**src/rtl/keypad_defs.sv**
```systemverilog
// Shared types and encodings for the keypad scanner front end and its decoder.
// Operator codes must stay identical to gencon's operator_input encoding.
package keypad_defs;

  typedef enum logic [1:0] {
    SCAN,
    DEBOUNCE,
    EMIT,
    RELEASE
  } scan_state_t;

  typedef enum logic [1:0] {
    KEY_DIGIT,
    KEY_OP,
    KEY_EQ,
    KEY_NONE
  } key_action_t;

  localparam logic [2:0] OP_NONE = 3'b000;
  localparam logic [2:0] OP_NEG  = 3'b001;
  localparam logic [2:0] OP_ADD  = 3'b010;
  localparam logic [2:0] OP_SUB  = 3'b011;
  localparam logic [2:0] OP_MUL  = 3'b100;

  function automatic logic is_onehot(input logic [3:0] v);
    return (v != 4'd0) && ((v & (v - 4'd1)) == 4'd0);
  endfunction

  function automatic logic [1:0] onehot_idx(input logic [3:0] v);
    logic [1:0] idx;
    idx = 2'd0;
    case (v)
      4'b0010: idx = 2'd1;
      4'b0100: idx = 2'd2;
      4'b1000: idx = 2'd3;
      default: idx = 2'd0;
    endcase
    return idx;
  endfunction

endpackage

```
**src/rtl/keypad_decode.sv**
```systemverilog
// Combinational key map: (row, col) of the 4x4 pad -> action, BCD digit, opcode.
// Rows top to bottom: 1 2 3 A / 4 5 6 B / 7 8 9 C / * 0 # D.
module keypad_decode
  import keypad_defs::*;
(
  input  logic [1:0]  row_i,
  input  logic [1:0]  col_i,
  output key_action_t action_o,
  output logic [3:0]  digit_o,
  output logic [2:0]  opcode_o
);

  always_comb begin
    action_o = KEY_NONE;
    digit_o  = 4'd0;
    opcode_o = OP_NONE;
    if (col_i == 2'd3) begin
      case (row_i)
        2'd0: begin action_o = KEY_OP; opcode_o = OP_ADD; end
        2'd1: begin action_o = KEY_OP; opcode_o = OP_SUB; end
        2'd2: begin action_o = KEY_OP; opcode_o = OP_MUL; end
        default: action_o = KEY_NONE;
      endcase
    end else if (row_i != 2'd3) begin
      action_o = KEY_DIGIT;
      digit_o  = ({2'b00, row_i} * 4'd3) + {2'b00, col_i} + 4'd1;
    end else begin
      case (col_i)
        2'd0: begin action_o = KEY_OP; opcode_o = OP_NEG; end
        2'd1: begin action_o = KEY_DIGIT; digit_o = 4'd0; end
        default: action_o = KEY_EQ;
      endcase
    end
  end

endmodule

```
**src/rtl/keypad_scanner.sv**
```systemverilog
// 4x4 keypad scanner: row scan, column sync + debounce, one gencon event per press.
// The internal state_q register is the FSM state for debug/checker binding.
module keypad_scanner
  import keypad_defs::*;
#(
  parameter int SCAN_DWELL      = 16,
  parameter int DEBOUNCE_CYCLES = 50000,
  parameter int ACK_TIMEOUT     = 255
) (
  input  logic       clk,
  input  logic       nRST,
  output logic [3:0] keypad_row,
  input  logic [3:0] keypad_col,
  input  logic       key_read,
  output logic [3:0] keypad_input,
  output logic       read_input,
  output logic [2:0] operator_input,
  output logic       equal_input
);

  localparam int DW = $clog2(SCAN_DWELL) + 1;
  localparam int BW = $clog2(DEBOUNCE_CYCLES) + 1;
  localparam int AW = $clog2(ACK_TIMEOUT) + 1;

  scan_state_t state_q;
  logic [3:0]  col_meta_q, col_s_q;
  logic [1:0]  row_q, col_q;
  logic [DW-1:0] dwell_q;
  logic [BW-1:0] db_q;
  logic [AW-1:0] ack_q;
  logic [3:0]  kin_q;
  logic        read_q, eq_q;
  logic [2:0]  op_q;

  key_action_t action;
  logic [3:0]  digit;
  logic [2:0]  opcode;
  logic [3:0]  col_mask;

  keypad_decode u_decode (
    .row_i    (row_q),
    .col_i    (col_q),
    .action_o (action),
    .digit_o  (digit),
    .opcode_o (opcode)
  );

  assign col_mask       = 4'b0001 << col_q;
  assign keypad_row     = 4'b0001 << row_q;
  assign keypad_input   = kin_q;
  assign read_input     = read_q;
  assign operator_input = op_q;
  assign equal_input    = eq_q;

  always_ff @(posedge clk or negedge nRST) begin
    if (!nRST) begin
      col_meta_q <= 4'd0;
      col_s_q    <= 4'd0;
    end else begin
      col_meta_q <= keypad_col;
      col_s_q    <= col_meta_q;
    end
  end

  always_ff @(posedge clk or negedge nRST) begin
    if (!nRST) begin
      state_q <= SCAN;
      row_q   <= 2'd0;
      col_q   <= 2'd0;
      dwell_q <= '0;
      db_q    <= '0;
      ack_q   <= '0;
      kin_q   <= 4'd0;
      read_q  <= 1'b0;
      op_q    <= OP_NONE;
      eq_q    <= 1'b0;
    end else begin
      case (state_q)
        SCAN: begin
          if (dwell_q == DW'(SCAN_DWELL - 1)) begin
            dwell_q <= '0;
            // Ghosted or multi-key samples are skipped rather than guessed at.
            if (is_onehot(col_s_q)) begin
              col_q   <= onehot_idx(col_s_q);
              state_q <= DEBOUNCE;
            end else begin
              row_q <= row_q + 2'd1;
            end
          end else begin
            dwell_q <= dwell_q + DW'(1);
          end
        end
        DEBOUNCE: begin
          if (col_s_q != col_mask) begin
            db_q    <= '0;
            state_q <= SCAN;
          end else if (db_q == BW'(DEBOUNCE_CYCLES - 1)) begin
            db_q    <= '0;
            state_q <= EMIT;
            case (action)
              KEY_DIGIT: begin kin_q <= digit; read_q <= 1'b1; end
              KEY_OP:    op_q <= opcode;
              KEY_EQ:    eq_q <= 1'b1;
              default:   ;
            endcase
          end else begin
            db_q <= db_q + BW'(1);
          end
        end
        EMIT: begin
          op_q <= OP_NONE;
          eq_q <= 1'b0;
          if (read_q) begin
            if (key_read || (ack_q == AW'(ACK_TIMEOUT - 1))) begin
              read_q  <= 1'b0;
              kin_q   <= 4'd0;
              ack_q   <= '0;
              state_q <= RELEASE;
            end else begin
              ack_q <= ack_q + AW'(1);
            end
          end else begin
            state_q <= RELEASE;
          end
        end
        RELEASE: begin
          if (col_s_q != 4'd0) begin
            db_q <= '0;
          end else if (db_q == BW'(DEBOUNCE_CYCLES - 1)) begin
            db_q    <= '0;
            row_q   <= row_q + 2'd1;
            state_q <= SCAN;
          end else begin
            db_q <= db_q + BW'(1);
          end
        end
        default: state_q <= SCAN;
      endcase
    end
  end

endmodule

```
**config.mk**
```make
export PLATFORM = ihp-sg13g2
export DESIGN_NAME = keypad_scanner
export DESIGN_NICKNAME = d
export VERILOG_FILES = /design/src/rtl/keypad_defs.sv /design/src/rtl/keypad_decode.sv /design/src/rtl/keypad_scanner.sv
export SDC_FILE = /design/constraint.sdc
export NUM_CORES = 1
export LEC_CHECK = 0
export BUFFER_PORTS_ARGS = -buffer_cell sg13g2_buf_2
export CORE_UTILIZATION = 55
export CTS_CLUSTER_SIZE = 4
export DETAILED_ROUTE_END_ITERATION = 7
export PLACE_DENSITY_LB_ADDON = 0.12
export SYNTH_ARGS = -nofsm -noshare
export SYNTH_HDL_FRONTEND = slang
export SYNTH_SLANG_ARGS = --single-unit
```
**constraint.sdc**
```tcl
create_clock -name clk -period 1.7 [get_ports clk]
set_clock_uncertainty 0.15 [all_clocks]
set_input_delay 0.085 -clock clk [delete_from_list [all_inputs] [get_ports clk]]
set_output_delay 0.085 -clock clk [all_outputs]
set_load 0.05 [all_outputs]
```
* Word level (Yosys, flattened, before mapping) *
Cells that the tools add are included.

word-level totals
  word-level logic and storage cells = 125
  register bits after elaboration = 54
  input port bits = 7
  output and inout bits = 13

operators by class
  equal/unequal tests = 31
  mux-type cells = 51
  reduce and logical (&&, ||, !) cells = 20
  shift operators = 2
  multiply operators = 1
  $add $sub $neg = 7
  bitwise gates (word level) = 1

operators by type and width
  kind                                                                number
  17-bit two-way mux                                                  3
  17-bit one-hot mux with 2 select lines                              1
  2-bit two-way mux                                                   15
  4-bit two-way mux                                                   7
  2-bit != test (second input constant)                               13
  17-bit by 1-bit adder with 17-bit output (second input constant)    1
  17-bit by 16-bit == test with 1-bit output (second input constant)  1
  3-bit two-way mux                                                   5
  4-bit AND reduction                                                 3
  6-bit AND reduction                                                 2
  2-bit == test (second input constant)                               5
  9-bit by 1-bit adder with 9-bit output (second input constant)      1
  9-bit by 8-bit == test with 1-bit output (second input constant)    1
  1-bit two-way mux                                                   9
  9-bit two-way mux                                                   1
  3-bit one-hot mux with 3 select lines                               1
  2-bit by 1-bit == test with 1-bit output (second input constant)    4
  2-bit logical NOT                                                   4
  2-bit one-hot mux with 2 select lines                               2
  2-bit one-hot mux with 4 select lines                               1
  4-bit one-hot mux with 2 select lines                               1
  1-bit by 2-bit left shift with 4-bit output (first input constant)  2
  3-bit != test (second input constant)                               2
  2-bit one-hot mux with 3 select lines                               1
  other kinds (24)                                                    27

* Depth between registers and ports, before layout *
Gate-level depths: netlist of run 1.

  word-level depth = 9
  depth in mapped cells = 8
  gate-level depth less buffers = 6

* By module *
A second synthesis of run 1 with hierarchy kept.

second synthesis, totals
  cells, all modules = 299
  area total of the unflattened synthesis = 5118.3 µm²

modules (own cells, without submodules)
  module          area each (µm²)  times used  sequential area each (µm²)  cells an instance
  keypad_scanner  4884.3           1           2645.4                      276
  keypad_decode   234.1            1           0.0                         23

* Worst setup path after synthesis of run 1 *
OpenSTA, ideal clock, no wires.

  path kind = reg2reg
  start point = reg db_q[10]
  end point = reg row_q[1]
  data arrival time = 1.137 ns
  slack = 0.290 ns
  setup time = 0.122 ns
  stages on the path, launching flop included = 7
  buffers on the path = 0
  clock period less this slack = 1.410 ns
  data required time = 1.428 ns
  cells stage by stage = dfrbpq_1 > nor4_2 > nand4_1 > nor3_2 > and4_1 > o21ai_1 > xnor2_1

on the way
  word-level cells in the longest chain between the ends = 3

ends and longest elaborated chain
  what                                        line                   text
  start, declared                             keypad_scanner.sv:29   logic [BW-1:0] db_q;
  start signal, assigned                      keypad_scanner.sv:107  db_q <= db_q + BW'(1);
  start signal, assigned                      keypad_scanner.sv:134  db_q <= db_q + BW'(1);
  17-bit by 16-bit == test with 1-bit output  keypad_scanner.sv:129  end else if (db_q == BW'(DEBOUNCE_CYCLES - 1)) begin
  2-bit != test (no line)                     n/a
  5-bit AND reduction (no line)               n/a
  end signal, assigned                        keypad_scanner.sv:87   row_q <= row_q + 2'd1;
  end signal, assigned                        keypad_scanner.sv:131  row_q <= row_q + 2'd1;
  end, declared                               keypad_scanner.sv:27   logic [1:0] row_q, col_q;

No other way between the ends.
A chain may end at the register's enable or synchronous reset.

* Worst setup path after layout of run 1 *
  start point = reg col_s_q[1]
  end point = reg db_q[10]

on the way
  word-level cells in the longest chain between the ends = 3
  elaborated cells between the ends (all ways) = 5
  classes of those cells = eq/ne: 1; mux: 3; reduce/logical: 1

ends and longest elaborated chain
  what                                                 line                                         text
  start, declared                                      keypad_scanner.sv:26                         logic [3:0] col_meta_q, col_s_q;
  start signal, assigned                               keypad_scanner.sv:61                         col_s_q <= col_meta_q;
  4-bit != test or 4-bit nonzero test (tied branches)  keypad_scanner.sv:94, keypad_scanner.sv:127
  17-bit two-way mux, on equally long branches         keypad_scanner.sv:94, keypad_scanner.sv:127
  17-bit one-hot mux with 2 select lines (*)           keypad_scanner.sv:78                         case (state_q)

Mark *: on every way between the ends. The rest lies on a longest branch, timed or not.

==> results.md, run 1 <==
* Setup TNS at 0 ns
* Die footprint at 17890 µm²
* Final-stage net count at 390
* Metal3 Use GR at 9.830%
* Worst-Skew Late Latency at 0.23 ns
* Xor/xnor share of the synthesized area at 4.872%
* CTS Buf Count at 9
* Post-CTS Resized at 0
* Pins over their fanout limit at 0
* Metal3 wire length at 3338 µm
* I/O pin total at 20
* Gr ovfl total at 0
* Leak at 0.2405 µW
* ANT cells at 0
* Fmax at 0.6469 GHz
* CTS max path bufs at 2
* Simple-gate share of the synthesized area at 26.02%
* Crit path cell chain: buf_1 -> or3_1 -> o21ai_1 -> a221oi_1 -> or2_1 -> buf_1 -> a21oi_1
* Grt peak-use layer: Metal2
* Min Tclk post-route at 1.546 ns
* Core area at 9299 µm²
* Initial core utilization at 57.68%
* TritonRoute pass-1 iters at 4
* Tcrit/Tclk final at 90.94%
* Dpl hpwl at 6206 µm
* CP endpoint kind: flip-flop
* Final Routed Wirelength at 7973 µm
* YS warnings at 1
* VDD IR max at 0.003444 V
* CP arrival at 1.50 ns
* # rows at 25
* Syn_nets at 337
* Level count of the clock H-tree at 3
* Crit-path most repeated cell: buf_1
* Max Transition Viols Final at 0
* Slew HR at 85.10%
* Metal4 Track Usage GR at 0%
* CTS tree: built
* Endpoints failing setup at 0
* CTS clk-pin slew, worst paths at 0.05 ns
* Largest family of logic cells by synthesized area: simple AND/OR/NAND/NOR gates
* Library cells used by synthesis at 33
* R2r startpoint: col_s_q[1]$_DFF_PN0_
* Min-delay src: col_meta_q[0]$_DFF_PN0_
* Power Total at 2756 µW
* Share of layout cells above drive strength 1 at 8.877%
* RSZ-0062 raised after global routing: false
* Syn_area_per_cell at 16.25 µm²
* Routed WL per cell at 20.82 µm
* Synth Instances at 330
* Hold Crit Class: reg2reg
* Register bit total from synthesis at 54
* Worst setup SP type: flip-flop
* Mux contribution to synthesized area at 2.030%
* PD cells at 473.2 nW/µm²
* CP max stage cell: a221oi_1
* CTS sink count at 54
* Crit-path max cell delay at 0.26 ns
* Worst-path fanout max at 7
* Drc violations at 0
* Seq/Total Area, Yosys at 49.32%
* Vias in the first global route at 2325
* Cell Area, Synth at 5363 µm²
* PortBufs at 19
* Run status: finished clean
* Max cap viols at 0
* Slew @ Worst Pin at 0.3735 ns
* Routing usage on Metal2 at 17.21%
* Routability cong. at 0.4570
* CTS Root Buffer Type: buf_4
* Die height at 133.8 µm
* Fill count at 498
* P&R area growth vs syn at 8.593%
* Compound-Gate Fraction of Synth Area at 12.68%
* Antenna violations before repair at 0
* Vias per inst at 6.141
* Worst EP required at 1.65 ns
* Crit. Startpoint: col_s_q[1]$_DFF_PN0_
* Fin worst setup slack at 0.1541 ns
* Largest net degree at the start of global routing at 9
* Chip Width at 133.8 µm
* First-pass GRT wire length at 13560 µm
* Crit Path Category: reg2reg
* Vias at 2352
* Post-place setup slack at 0.1653 ns
* Routed wl Metal4 at 145 µm
* DRT iter0 DRCs at 137
* Antenna-violating nets left at 0
* Final Hold Vio Count at 0
* Tapcells at 0
* Metal2 WL at 4490 µm
* Gr usage total at 6.539%
[state kept, by name, indices dropped and copies added (netlist names)]
name / count
equal_input: 1
ack_q: 9
col_q: 2
operator_input: 3
row_q: 2
read_input: 1
state_q: 2
keypad_input: 4
col_s_q: 4
col_meta_q: 4
dwell_q: 5
db_q: 17
[placed cells by master (no fill, tap or decap), types with 10 or more instances in the layout]
master / n
dfrbpq_1: 54
inv_1: 21
o21ai_1: 27
xnor2_1: 10
nand2b_1: 13
a21oi_1: 27
nor3_1: 13
nand2_1: 28
buf_1: 30
buf_2: 19
nor2_1: 35
[metrics by stage]
step	std cells	area (µm²)	hold slack (ns)	utilization (%)
2_1_floorplan	330	5363	-0.03277	-
3_5_place_dp	366	5585	0.02715	60.06
4_1_cts	383	5824	0.04707	62.63
5_1_grt	383	5824	0.05103	62.63
3_3_place_gp	366	5585	0.02630	60.06
6_report	383	5824	0.04643	62.63
[worst paths after layout]
check | end | slack, ns | depth (start not counted)
worst max-delay path | db_q[10]$_DFFE_PN0P_ | 0.15 | 7
worst min-delay path | col_s_q[0]$_DFF_PN0_ | 0.05 | 0
worst max register to register | db_q[10]$_DFFE_PN0P_ | 0.15 | 7
worst min register to register | col_s_q[0]$_DFF_PN0_ | 0.05 | 0
max in group asynchronous | read_input$_DFFE_PN0P_ | 0.61 | 4
min in group asynchronous | db_q[2]$_DFFE_PN0P_ | 0.29 | 2
[cell type report]
| type | instances | area [µm²] | area share [%] |
|---|---|---|---|
| repair buffers | 55 | 488.1 | 8.380 |
| flip-flops and latches | 54 | 2645 | 45.42 |
| multi-input cells | 244 | 2446 | 41.99 |
| inverters | 19 | 103.4 | 1.776 |
| clock inverters | 2 | 10.89 | 0.1869 |
| clock buffers | 9 | 130.6 | 2.243 |
[Yosys cell counts]
| cell type | n | area (µm²) |
|---|---|---|
| nor3_2 | 1 | 16.33 |
| buf_1 | 5 | 36.29 |
| and2_1 | 7 | 63.50 |
| nor2_2 | 1 | 10.89 |
| buf_4 | 3 | 43.55 |
| nand2_1 | 28 | 203.2 |
| and3_1 | 1 | 12.70 |
| a21oi_1 | 27 | 244.9 |
| mux2_1 | 6 | 108.9 |
| nand3_1 | 8 | 72.58 |
| buf_2 | 2 | 18.14 |
| nor2_1 | 35 | 254.0 |
| o21ai_1 | 27 | 244.9 |
| or4_1 | 2 | 29.03 |
| nor4_2 | 3 | 65.32 |
| dfrbpq_1 | 54 | 2645 |
| nand4_1 | 9 | 97.98 |
| or2_1 | 6 | 54.43 |
| a21o_1 | 7 | 88.91 |
| xor2_1 | 8 | 116.1 |
| nand3b_1 | 5 | 63.50 |
| nor4_1 | 4 | 43.55 |
| nand2b_1 | 13 | 117.9 |
| a221oi_1 | 4 | 58.06 |
| nor2b_1 | 7 | 63.50 |
| buf_8 | 3 | 70.76 |
| xnor2_1 | 10 | 145.2 |
| and4_1 | 3 | 43.55 |
| inv_1 | 19 | 103.4 |
| or3_1 | 4 | 50.80 |
| nor3_1 | 13 | 117.9 |
| a22oi_1 | 4 | 43.39 |
| or3_2 | 1 | 14.52 |
[where the power goes]
group | switching (µW) | internal (µW) | total (µW)
clock | 252 | 199 | 450
sequential | 53.6 | 1810 | 1860
combinational | 270 | 176 | 447
total | 576 | 2180 | 2760
[critical path: cells and delay by family, from the launching register on]
kind	cells	cell delay, ns
AOI/OAI and AO/OA	3	0.41
buffers and inverters	2	0.28
and+or+nand+nor	2	0.35
DFF	1	0.23
[routing by layer]
layer / vias up / share of wire [%]
Metal3: 36 / 42
Metal4: 0 / 1.8
Metal1: 1286 / -
Metal2: 1030 / 56
Metal5: - / 0
[kinds of logic after synthesis]
kind of cell    Yosys count
simple gates            151
mux                       6
compound gates           69
flops                    54
buf+inv                  32
xor+xnor                 18
[what timing repair did]
action / CTS / global route
hold endpoints to repair: 8 / 0
hold buffers: 6 / 0
setup buffers: 0 / 0
(Power assumes the default switching activity.)
==> inputs of run 2 (changes only) <==
--- a/config.mk
+++ b/config.mk
@@ -10,6 +10,7 @@
 export CTS_CLUSTER_SIZE = 4
 export DETAILED_ROUTE_END_ITERATION = 7
 export PLACE_DENSITY_LB_ADDON = 0.12
+export RECOVER_POWER = 100
 export SYNTH_ARGS = -nofsm -noshare
 export SYNTH_HDL_FRONTEND = slang
 export SYNTH_SLANG_ARGS = --single-unit
==> run 2 against run 1 <==
  * Utilization down 0.47 points
  * Clock-buffer cell count unchanged
  * Combinational power down 3%
  * Non-clock buffer count unchanged
  * Worst hold slack about the same
  * Routed wire length down 0.10%
  * Worst setup slack worse by 0.0031 ns
  * Total power down 0.44%
  * Sequential power about the same
  * Die area unchanged
  * Via count down 0.17%
  * Critical path depth unchanged
  * Critical path type unchanged
==> results.md, run 2 (same netlist as run 1, synthesis figures left out) <==
* Drc violations at 0
* Commonest non-fill, non-tap cell in the layout: dfrbpq_1
* PD cells at 474.7 nW/µm²
* Routed wl Metal4 at 181 µm
* DRT iter0 DRCs at 145
* Antenna violations before repair at 0
* Sequential Area at 2645 µm²
* Fin worst setup slack at 0.1510 ns
* Vias per inst at 6.131
* Largest register FFs at 17
* Die height at 133.8 µm
* ANT cells at 0
* Fmax at 0.6456 GHz
* Chip Width at 133.8 µm
* Routed WL per cell at 20.80 µm
* Final Non-Filler Cells at 383
* Worst-Skew Late Latency at 0.23 ns
* Run status: finished clean
* Commonest non-fill, non-tap cells in the layout: dfrbpq_1 (54), buf_1 (44), nor2_1 (35), nand2_1 (28)
* Setup TNS at 0 ns
* Sw Share at 20.93%
* Clock power frac at 16.4%
* Levels on crit path at 7
* CP endpoint kind: flip-flop
* Die footprint at 17890 µm²
* Final Routed Wirelength at 7965 µm
* CTS Root Buffer Type: buf_4
* Logic pwr share at 15.8%
* VDD IR max at 0.002828 V
* Worst setup SP type: flip-flop
* Top Registers: db_q (17), ack_q (9), dwell_q (5)
* Tapcells at 0
* Slew @ Worst Pin at 0.3725 ns
* CTS clk-pin slew, worst paths at 0.05 ns
* Final Hold Vio Count at 0
* CTS Buf Count at 9
* Post-place setup slack at 0.1653 ns
* Post-CTS Repair Setup Buffers at 0
* CP max stage cell: nor4_1
* CP arrival at 1.51 ns
* Worst hold stages at 0
* Fin Hold WS at 0.04643 ns
* Hold Crit Class: reg2reg
* Power Total at 2744 µW
* P&R area growth vs syn at 7.781%
* Vias in the first global route at 2325
* Core area at 9299 µm²
* First-pass GRT wire length at 13560 µm
* Post-CTS Resized at 0
* Gr usage total at 6.539%
* Worst-path fanout max at 5
* Pins over their fanout limit at 0
* Initial core utilization at 57.68%
* CTS tree: built
* Worst EP required at 1.66 ns
* Level count of the clock H-tree at 3
* Metal2 WL at 4418 µm
* RSZ-0062 raised after global routing: false
* Dpl hpwl at 6206 µm
* Post-placement cell count at 366
* PortBufs at 19
* TritonRoute pass-1 iters at 4
* Fill count at 510
* Tcrit/Tclk final at 91.12%
* R2R depth at 7
* Vias at 2348
* Crit path cell chain: nor4_2 -> nand4_1 -> buf_1 -> nor4_1 -> o21ai_1 -> nand2b_1 -> a21oi_1
* Crit-path max cell delay at 0.31 ns
* I/O pin total at 20
* Crit Path Category: reg2reg
* Share of layout cells above drive strength 1 at 4.700%
* Multi-input logic area at 2428 µm²
* CTS sink count at 54
* CTS max path bufs at 2
* Top delay family on crit path: simple AND/OR/NAND/NOR gates
* Buf/Inv on CP at 1
* Routability cong. at 0.4570
* Switching power at 574.3 µW
* Final-stage net count at 390
* Worst reg-to-reg setup slack at 0.15 ns
* Metal3 wire length at 3365 µm
* Max Transition Viols Final at 0
* Post-CTS Hold Fix Bufs at 6
* Max cap viols at 0
* Largest net degree at the start of global routing at 9
* Leak at 0.2403 µW
* Gr ovfl total at 0
* Slew HR at 85.14%
* Top reg by flops: db_q
* Min Tclk post-route at 1.549 ns
* Antenna-violating nets left at 0
* # rows at 25
* Sequential power share at 67.7%
* Int Power at 2170 µW
* Endpoints failing setup at 0
## run 2: changes by cell type in the layout (fill, tap and decap cells not counted)
cell	previous run	this run
buf_1	30	44
buf_2	19	5
nor3_1	13	14
nor3_2	1	0
nor4_1	4	5
nor4_2	3	2
## run 2: cell type report
class / count / area share [%]
repair buffers: 55 / 8.004
multi-input cells: 244 / 42.00
clock buffers: 9 / 2.260
inverters: 19 / 1.789
flip-flops and latches: 54 / 45.76
clock inverters: 2 / 0.1883
## run 2: power by group through the flow
stage	registers, µW	logic (µW)	clock network, µW
5_1_grt	1860	485	512
4_1_cts	1860	451	471
3_5_place_dp	1880	441	0
6_report	1860	435	451
3_3_place_gp	1880	432	0
2_1_floorplan	1860	353	0
## run 2: path summary, 6_finish.rpt
| check | startpoint | end |
|---|---|---|
| min in group asynchronous | nRST | db_q[2]$_DFFE_PN0P_ |
| max reg2reg | db_q[10]$_DFFE_PN0P_ | equal_input$_DFFE_PN0P_ |
| max in group asynchronous | nRST | read_input$_DFFE_PN0P_ |
| max | db_q[10]$_DFFE_PN0P_ | equal_input$_DFFE_PN0P_ |
| min reg2reg | col_meta_q[0]$_DFF_PN0_ | col_s_q[0]$_DFF_PN0_ |
| min | col_meta_q[0]$_DFF_PN0_ | col_s_q[0]$_DFF_PN0_ |
## run 2: per-layer routing
| metal | GRT usage [%] | vias to the layer above | share of wire [%] |
|---|---|---|---|
| Metal2 | 17.21 | 1026 | 55 |
| Metal5 | 0 | - | 0 |
| Metal4 | 0 | 0 | 2.3 |
| Metal3 | 9.830 | 36 | 42 |
| Metal1 | - | 1286 | - |
## run 2: metrics by stage
stage	area [µm²]	utilization, %
3_3_place_gp	5585	60.06
3_5_place_dp	5585	60.06
6_report	5781	62.17
4_1_cts	5824	62.63
2_1_floorplan	5363	-
5_1_grt	5781	62.17
==> inputs of run 3 (changes only) <==
--- a/config.mk
+++ b/config.mk
@@ -11,6 +11,7 @@
 export DETAILED_ROUTE_END_ITERATION = 7
 export PLACE_DENSITY_LB_ADDON = 0.12
 export RECOVER_POWER = 100
+export SLEW_MARGIN = 20
 export SYNTH_ARGS = -nofsm -noshare
 export SYNTH_HDL_FRONTEND = slang
 export SYNTH_SLANG_ARGS = --single-unit
==> constraint.sdc (replaced) <==
create_clock -name clk -period 1.7 [get_ports clk]
set_clock_uncertainty 0.15 [all_clocks]
set_input_delay 0.34 -clock clk [delete_from_list [all_inputs] [get_ports clk]]
set_output_delay 0.34 -clock clk [all_outputs]
set_load 0.05 [all_outputs]
==> run 3 against run 2 <==
  * First-iteration DRC count down 17%
  * Combinational power about the same
  * Sequential share of layout area up 0.82 points
  * Critical path depth down 1
  * Worst hold slack worse by 0.014 ns
  * Clock power up 2%
  * Maximum frequency down 0.12%
  * Worst setup slack worse by 0.0019 ns
  * Non-clock buffer count down 8
  * Clock-buffer cell count unchanged
  * Largest cell class unchanged
  * Highest routed layer unchanged
==> results.md, run 3 (same netlist as run 1, synthesis figures left out) <==
* Run status: finished clean
* Initial core utilization at 57.68%
* CTS max path bufs at 2
* Dpl hpwl at 6254 µm
* Post-placement cell count at 364
* Commonest non-fill, non-tap cell in the layout: dfrbpq_1
* Top Registers: db_q (17), ack_q (9), dwell_q (5)
* Vias per inst at 6.365
* Antenna-violating nets left at 0
* Largest register FFs at 17
* Final Routed Wirelength at 8142 µm
* Vias in the first global route at 2380
* Vias at 2387
* Setup TNS at 0 ns
* Routability cong. at 0.4579
* Crit path cell chain: buf_1 -> nor3_1 -> a221oi_1 -> nor2_1 -> a21oi_1 -> o21ai_1
* CP arrival at 1.50 ns
* Drc violations at 0
* Slew HR at 84.82%
* Worst EP required at 1.65 ns
* PortBufs at 19
* CTS Buf Count at 9
* RSZ-0062 raised after global routing: false
* Level count of the clock H-tree at 3
* Routed WL per cell at 21.71 µm
* Routed wl Metal4 at 256 µm
* Gr ovfl total at 0
* Top reg by flops: db_q
* Slew @ Worst Pin at 0.3806 ns
* Tapcells at 0
* CTS Root Buffer Type: buf_4
* Die footprint at 17890 µm²
* Post-CTS Repair Setup Buffers at 0
* Endpoints failing setup at 0
* Gr usage total at 6.659%
* Min Tclk post-route at 1.551 ns
* Tcrit/Tclk final at 91.23%
* Largest net degree at the start of global routing at 9
* Leak at 0.2481 µW
* Max Transition Viols Final at 0
* Final Hold Vio Count at 0
* Metal3 wire length at 3582 µm
* Worst-path fanout max at 7
* Hold Crit Class: reg2reg
* CP max stage cell: nor2_1
* VDD IR max at 0.003300 V
* CTS clk-pin slew, worst paths at 0.06 ns
* ANT cells at 0
* DRT iter0 DRCs at 121
* P&R area growth vs syn at 5.886%
* # rows at 25
* Worst-Skew Late Latency at 0.24 ns
* Final Non-Filler Cells at 375
* CP endpoint kind: flip-flop
* Pins over their fanout limit at 0
* Final-stage net count at 382
* Commonest non-fill, non-tap cells in the layout: dfrbpq_1 (54), buf_1 (42), nor2_1 (35), nand2_1 (28)
* TritonRoute pass-1 iters at 4
* PD cells at 484.5 nW/µm²
* Fmax at 0.6448 GHz
* Antenna violations before repair at 0
* Die height at 133.8 µm
* Worst setup SP type: flip-flop
* Max cap viols at 0
* Post-CTS Hold Fix Bufs at 0
* CTS tree: built
* Core area at 9299 µm²
* Metal2 WL at 4303 µm
* Crit-path max cell delay at 0.28 ns
* First-pass GRT wire length at 13700 µm
* Share of layout cells above drive strength 1 at 5.067%
* Chip Width at 133.8 µm
* I/O pin total at 20
* Post-CTS Resized at 0
* Core Util, Final at 61.07%
* Crit Path Category: reg2reg
* CTS sink count at 54
run 3: cell count changes in the layout (fill, tap and decap cells not counted), sizes merged:
cell	previous run	this run
buf	58	56
dlygate4sd3	6	0
run 3: metrics by stage:
step / worst slack (ns) / hold slack, ns / instance area (µm²) / total power [µW]
6_report: 0.1491 / 0.03285 / 5679 / 2752
5_1_grt: 0.01704 / 0.009478 / 5679 / 2868
4_1_cts: 0.1696 / 0.03120 / 5712 / 2782
3_5_place_dp: 0.1848 / 0.03422 / 5570 / 2326
3_3_place_gp: 0.2193 / 0.03454 / 5570 / 2310
2_1_floorplan: 0.2904 / 0.03358 / 5363 / 2215
run 3: path summary, 6_finish.rpt:
| check | cells after the start | slack, ns | to | startpoint |
|---|---|---|---|---|
| worst min-delay path | 0 | 0.03 | col_s_q[2]$_DFF_PN0_ | col_meta_q[2]$_DFF_PN0_ |
| worst min register to register | 0 | 0.03 | col_s_q[2]$_DFF_PN0_ | col_meta_q[2]$_DFF_PN0_ |
| worst max register to register | 6 | 0.15 | db_q[15]$_DFFE_PN0P_ | col_s_q[0]$_DFF_PN0_ |
| max in group asynchronous | 3 | 0.71 | read_input$_DFFE_PN0P_ | nRST |
| min in group asynchronous | 1 | 0.30 | db_q[6]$_DFFE_PN0P_ | nRST |
| worst max-delay path | 6 | 0.15 | db_q[15]$_DFFE_PN0P_ | col_s_q[0]$_DFF_PN0_ |
run 3: critical path, delay by kind of cell (launching register included):
| kind | cells | cell delay (ns) |
|---|---|---|
| AOI/OAI and AO/OA | 3 | 0.47 |
| buffers and inverters | 1 | 0.12 |
| DFF | 1 | 0.21 |
| and+or+nand+nor | 2 | 0.45 |
run 3: layout make-up:
class,count,area [µm²]
fillers,491,3620
flip-flops and latches,54,2645
multi-input cells,244,2439
repair buffers,47,350.2
clock buffers,9,130.6
inverters,19,103.4
clock inverters,2,10.89
run 3: power by group:
part / switching [µW] / internal [µW]
Combinational: 275 / 158
Clock: 263 / 199
Sequential: 51.7 / 1800
Total: 590 / 2160
run 3: per-layer routing:
layer | up-vias | part of all wire (%) | global-route usage (%)
Metal5 | - | 0 | 0
Metal3 | 47 | 44 | 10.51
Metal4 | 0 | 3.1 | 0.1576
Metal2 | 1067 | 53 | 16.71
Metal1 | 1273 | - | -
